## src/rtl/awg_segment_sequencer.sv

```systemverilog
// Segment scheduler for the waveform engine: plays a programmable table of pulse segments,
// repeating the table a programmed number of times. Optional LMFC alignment: AWG_SEQ_LMFC_ALIGN_EN.
module awg_segment_sequencer #(
    parameter int DEPTH = 16,
    parameter int AW    = 4
) (
    input  logic          sys_clk,
    input  logic          rst,
    input  logic          i_cfg_we,
    input  logic [AW-1:0] i_cfg_addr,
    input  logic [95:0]   i_cfg_data,
    input  logic [AW:0]   i_num_seg,
    input  logic [15:0]   i_loop_cnt,
    input  logic          i_start,
    input  logic          i_stop,
    input  logic          i_dac_ready,
    input  logic          i_dac_lmfc,
    output logic          o_trigger,
    output logic [15:0]   o_valid_amp,
    output logic [15:0]   o_zero_amp,
    output logic [31:0]   o_data_duration,
    output logic [31:0]   o_zero_duration,
    output logic          o_stop,
    output logic          o_busy,
    output logic          o_done,
    output logic          o_cfg_err
);

    typedef enum logic [2:0] {
        S_IDLE,
        S_LOAD,
        S_ARM,
        S_TRIG,
        S_RUN,
        S_NEXT
    } state_e;

    localparam logic [AW:0] DEPTH_L = (AW+1)'(DEPTH);

    state_e        r_state;
    state_e        w_state_nxt;
    logic [95:0]   r_table [DEPTH];
    logic [95:0]   r_rd_data;
    logic [AW-1:0] r_idx;
    logic [AW:0]   r_num_seg;
    logic [15:0]   r_loop_cnt;
    logic [15:0]   r_loops_left;
    logic [32:0]   r_cnt;
    logic [15:0]   r_valid_amp;
    logic [15:0]   r_zero_amp;
    logic [31:0]   r_data_dur;
    logic [31:0]   r_zero_dur;
    logic          r_stop;
    logic          r_cfg_err;

    logic          w_start_ok;
    logic          w_arm_go;
    logic          w_last_seg;
    logic          w_last_pass;
    logic [32:0]   w_sum;
    logic [32:0]   w_seg_len;
    logic          w_trigger;
    logic          w_done;

`ifdef AWG_SEQ_LMFC_ALIGN_EN
    logic [1:0] r_lmfc_sync;
    logic       r_lmfc_prev;

    always_ff @(posedge sys_clk or posedge rst) begin
        if (rst) begin
            r_lmfc_sync <= 2'b00;
            r_lmfc_prev <= 1'b0;
        end else begin
            r_lmfc_sync <= {r_lmfc_sync[0], i_dac_lmfc};
            r_lmfc_prev <= r_lmfc_sync[1];
        end
    end

    assign w_arm_go = i_dac_ready && r_lmfc_sync[1] && !r_lmfc_prev;
`else
    logic w_lmfc_unused;
    assign w_lmfc_unused = i_dac_lmfc;
    assign w_arm_go      = i_dac_ready;
`endif

    assign w_start_ok  = i_start && (i_num_seg != '0) && (i_num_seg <= DEPTH_L);
    assign w_last_seg  = ({1'b0, r_idx} == (r_num_seg - 1'b1));
    assign w_last_pass = (r_loop_cnt != 16'd0) && (r_loops_left == 16'd1);
    assign w_sum       = {1'b0, r_data_dur} + {1'b0, r_zero_dur};
    assign w_seg_len   = (w_sum == 33'd0) ? 33'd1 : w_sum;

    // The trigger cycle counts as the first cycle of the segment, so RUN lasts len-1 cycles.
    // NOTE: every combinational output gets a default first so no path can infer a latch.
    always_comb begin
        w_state_nxt = r_state;
        w_trigger   = 1'b0;
        w_done      = 1'b0;
        case (r_state)
            S_IDLE: if (w_start_ok) w_state_nxt = S_LOAD;
            S_LOAD: w_state_nxt = S_ARM;
            S_ARM:  if (w_arm_go) w_state_nxt = S_TRIG;
            S_TRIG: begin
                w_trigger   = 1'b1;
                w_state_nxt = (w_seg_len == 33'd1) ? S_NEXT : S_RUN;
            end
            S_RUN:  if (r_cnt == 33'd2) w_state_nxt = S_NEXT;
            S_NEXT: begin
                if (w_last_seg && w_last_pass) begin
                    w_done      = !i_stop;
                    w_state_nxt = S_IDLE;
                end else begin
                    w_state_nxt = S_LOAD;
                end
            end
            default: w_state_nxt = S_IDLE;
        endcase
        if (i_stop) w_state_nxt = S_IDLE;
    end

    // NOTE: sequential state uses non-blocking assignments so all registers update together.
    always_ff @(posedge sys_clk or posedge rst) begin
        if (rst) r_state <= S_IDLE;
        else     r_state <= w_state_nxt;
    end

    always_ff @(posedge sys_clk or posedge rst) begin
        if (rst) begin
            r_rd_data    <= '0;
            r_idx        <= '0;
            r_num_seg    <= '0;
            r_loop_cnt   <= '0;
            r_loops_left <= '0;
            r_cnt        <= '0;
            r_valid_amp  <= '0;
            r_zero_amp   <= '0;
            r_data_dur   <= '0;
            r_zero_dur   <= '0;
            r_stop       <= 1'b0;
            r_cfg_err    <= 1'b0;
        end else begin
            r_stop    <= i_stop;
            r_cfg_err <= i_cfg_we && (r_state != S_IDLE);
            case (r_state)
                S_IDLE: begin
                    if (w_start_ok && !i_stop) begin
                        r_num_seg    <= i_num_seg;
                        r_loop_cnt   <= i_loop_cnt;
                        r_loops_left <= i_loop_cnt;
                        r_idx        <= '0;
                    end
                end
                S_LOAD: r_rd_data <= r_table[r_idx];
                S_ARM: begin
                    r_valid_amp <= r_rd_data[95:80];
                    r_zero_amp  <= r_rd_data[79:64];
                    r_data_dur  <= r_rd_data[63:32];
                    r_zero_dur  <= r_rd_data[31:0];
                end
                S_TRIG: r_cnt <= w_seg_len;
                S_RUN:  r_cnt <= r_cnt - 1'b1;
                S_NEXT: begin
                    if (w_last_seg) begin
                        r_idx <= '0;
                        if (r_loop_cnt != 16'd0) r_loops_left <= r_loops_left - 1'b1;
                    end else begin
                        r_idx <= r_idx + 1'b1;
                    end
                end
                default: ;
            endcase
        end
    end

    // NOTE: the segment table is storage, not control state, so it is deliberately left unreset.
    always_ff @(posedge sys_clk) begin
        if (i_cfg_we && (r_state == S_IDLE)) r_table[i_cfg_addr] <= i_cfg_data;
    end

    assign o_trigger       = w_trigger;
    assign o_done          = w_done;
    assign o_busy          = (r_state != S_IDLE);
    assign o_stop          = r_stop;
    assign o_cfg_err       = r_cfg_err;
    assign o_valid_amp     = r_valid_amp;
    assign o_zero_amp      = r_zero_amp;
    assign o_data_duration = r_data_dur;
    assign o_zero_duration = r_zero_dur;

endmodule
```

## config.mk

```make
export PLATFORM = ihp-sg13g2
export DESIGN_NAME = awg_segment_sequencer
export DESIGN_NICKNAME = d
export VERILOG_FILES = /design/src/rtl/awg_segment_sequencer.sv
export SDC_FILE = /design/constraint.sdc
export NUM_CORES = 2
export LEC_CHECK = 0
export BUFFER_PORTS_ARGS = -buffer_cell sg13g2_buf_2
export CAP_MARGIN = 15
export CORE_UTILIZATION = 60
export CTS_CLUSTER_DIAMETER = 30
export DETAILED_ROUTE_END_ITERATION = 8
export PLACE_DENSITY = 0.81
export SYNTH_ARGS = -nofsm -noshare
export SYNTH_HDL_FRONTEND = slang
export SYNTH_SLANG_ARGS = --single-unit
```

## constraint.sdc

```tcl
create_clock -name sys_clk -period 14.3 [get_ports sys_clk]
set_input_delay 1.43 -clock sys_clk [delete_from_list [all_inputs] [get_ports sys_clk]]
set_output_delay 1.43 -clock sys_clk [all_outputs]
set_load 0.01 [all_outputs]
```

==> out/summary.txt <==
Status: finished, violations left
Failing checks: max-fanout violations
Crit path largest cell delay: 0.92 ns
Share of cells above drive strength 1: 11.48%
Compound-cell area share of the yosys netlist: 5.984%
ANT nets after route: 0
Most used routing layer: Metal2
DRT Wirelength: 364.3 mm
Die width: 541.3 um
Core ar.: 254,300 um2
CP Data Required Time: 14.64 ns
Worst-path cell chain: nor3_1 -> nand4_1 -> nor3_1 -> buf_1 -> buf_1 -> buf_1 -> buf_1 -> buf_1 -> buf_1 -> buf_1 -> mux2_1
Post-route setup slack: 9.354 ns
Vias per std cell: 6.575
DRC: 0
Number of buffers created by CTS: 597
Worst slew margin: 52.86%
Global routing Metal4 resource utilization: 0.9248%
Mux share of post-synthesis cell area: 26.01%
Max frequency: 0.2022 GHz
Worst setup EP type: flip-flop
# H-tree levels: 7
Cts repair resizes: 0
Setup TNS Final: 0 ns
Fill count: 7,927
Clock power share: 41.6%
Yosys cell types: 42
Crit-path most repeated cell: buf_1
XOR/XNOR share of the synthesized area: 0.6323%
Antenna violations before repair: 4
VDD IR max: 2478 uV
# setup viols final: 0
Multi-input combinational cell area: 58,640 um2
Switching pwr: 4696 uW
Max Slew Vio Count: 0
Most frequent cells in the layout: 1,807 x dfrbpq_1, 1,795 x mux2_1, 1,536 x tiehi
Total power: 22,810 uW
Hold-fix buffer count after cts: 0
PwrDens: 114.2 nW/um2
I/O Pins: 229
Post-CTS setup buffers: 0
Metal4 WL: 20.94 mm
Synth Cell Area: 153,800 um2
Min-delay src: r_rd_data[54]$_DFFE_PP0P_
Final Hold Fails: 0
WL Metal2: 186.4 mm
Die Y: 541.3 um
P&R area growth vs syn: 29.82%
Clock skew: 0.01540 ns
WL per Instance: 38.55 um
#FFs+latches synth: 1,807
Fin crit share: 34.59%
Critical path's slowest cell: nor3_1
CTS root buf: buf_16
Routed wl Metal3: 156.6 mm
Initial DRC count: 4,573
Simple-gate share of the synthesized area: 5.499%
Reg area: 88,520 um2
CTS tree: done
Port Buffers: 227
CP arrival: 5.28 ns
Commonest non-fill, non-tap cell in the layout: dfrbpq_1
Deepest clock path buffer count: 4
Sw frac: 20.59%
Minimum clock period: 4.946 ns
CP Class: flip-flop to flip-flop
Largest net degree at the start of global routing: 17
Setup crit start: r_state[0]$_DFFE_PP0P_
Main synth FF type: dfrbpq_1
Max-cap violations: 0
HP Class: flip-flop to flip-flop
Int Power: 18,110 uW
Metal2 Use GR: 38.85%
Worst Max-Slew Pin Slew: 1.182 ns
Skew-Pair Late Insertion Delay: 0.47 ns
Clock tree sinks: 1,807
DRT Pass-1 Iters: 5
Min Hold Slack: 0.2822 ns
GP Congestion: 0.4907
CP Max Fanout: 8
Max-fanout violation count: 1
Ys Warns: 1
RSZ-0062 raised after global routing: no
Vias: 62,150
Combinational share of power: 13.2%
Die ar.: 293,000 um2
Share of power burned in registers: 45.3%
Vias in the first global route: 63,480
Reg-to-reg startpoint: r_state[0]$_DFFE_PP0P_
Leakage Power: 5.507 uW
Grt ovf: 0
Mean post-synth cell area: 23.06 um2
Synth Instances: 6,669
Largest family of logic cells by synthesized area: multiplexers
DPL Wire Length: 238.6 mm
# Taps: 0
# rows: 133
Metal3 Use GR: 24.13%
Critical path launch point type: flip-flop
Total Routing Usage GR: 15.62%
Global-route wire length before repair: 535.1 mm
Starting density of the core: 60.47%
Pre-CTS setup slack: 9.325 ns
Number of nets in the layout: 9,249
Post-synthesis sequential area ratio: 57.55%
Clk slew on worst S/H paths: 0.02 ns
-- per-layer routing --
layer	share of wire, %	vias to the layer above
Metal1	-	29090
Metal2	51	30350
Metal3	43	2652
Metal4	5.7	52
Metal5	0.11	-
-- synthesized netlist by cell type (4+ instances only) --
cell type	instances	area (um2)
buf_1	679	4928
a21oi_2	4	58.06
nand2b_1	150	1361
nor2b_1	51	462.7
inv_1	110	598.8
xnor2_1	45	653.2
xor2_1	22	319.3
nand2_1	376	2729
o21ai_1	557	5053
buf_8	9	212.3
nand3_1	101	916.3
or2_1	34	308.4
or4_1	4	58.06
mux4_1	194	7392
a21o_1	39	495.3
buf_4	29	420.9
a22oi_1	75	813.6
a21oi_1	158	1433
dfrbpq_1	1807	88520
nor2_2	6	65.32
nor4_1	20	217.7
nor3_2	5	81.65
mux2_1	1795	32570
a221oi_1	93	1350
nand4_1	14	152.4
nor3_1	46	417.3
nand3b_1	6	76.20
and2_1	35	317.5
buf_2	31	281.2
nor2_1	148	1074
buf_16	4	181.4
-- power groups by stage --
| stage | Sequential, uW | Clock, uW | Combinational [uW] |
|---|---|---|---|
| floorplan | 9970 | 0 | 2290 |
| global placement | 10200 | 0 | 2730 |
| detailed placement | 10300 | 0 | 2820 |
| finish | 10300 | 9480 | 3000 |
| global route | 10400 | 9690 | 3240 |
| CTS | 10300 | 9430 | 2960 |
-- critical path, delay by kind of cell (launching register included) --
family,cells,cell delay [ns]
and+or+nand+nor,3,1.98
buffers and inverters,7,2.36
muxes,1,0.24
DFF,1,0.21
-- worst paths after layout --
kind                       slack [ns]                         end  cells after the start
max                              9.35   r_table[12][44]$_DFFE_PP_                     11
min                              0.28   r_rd_data[54]$_DFFE_PP0P_                      2
max reg2reg                      9.35   r_table[12][44]$_DFFE_PP_                     11
min reg2reg                      0.28   r_rd_data[54]$_DFFE_PP0P_                      2
max in group asynchronous       11.19  o_zero_amp[10]$_DFFE_PP0P_                      8
min in group asynchronous        1.26      r_state[0]$_DFFE_PP0P_                      2
-- kinds of logic (layout without fill, tap and decap cells) --
family	Yosys count	in the layout
mux	1991	1991
flops	1807	1807
simple gates	1012	1012
compound gates	926	926
buf+inv	865	2111
xor+xnor	67	67
other cells	1	1537
-- metrics by stage --
step	instances	utilization (%)	area, um2
after detailed placement	8522	65.70	167100
after floorplan	8204	-	165000
after global routing	9450	78.51	199700
after CTS	9450	78.51	199700
after global placement	8522	65.70	167100
final	9451	78.51	199700
-- registers in the layout, indices dropped and copies added (netlist names) --
name and count:
o_zero_amp 16, r_num_seg 5, r_table 1536, o_data_duration 32
o_stop 1, r_loops_left 16, r_cnt 33, r_rd_data 96
r_idx 4, r_loop_cnt 16, o_cfg_err 1, o_valid_amp 16
o_zero_duration 32, r_state 3
-- final cells by class --
cell class	count	share of cell area, %
flip-flops and latches	1807	44.33
multi-input cells	3996	29.37
clock buffers	710	15.57
tie cells	1536	5.583
repair buffers	1070	4.095
clock inverters	218	0.7378
inverters	113	0.3126
diodes	1	0.002726
No activity file was read; power rests on OpenSTA's default activity.
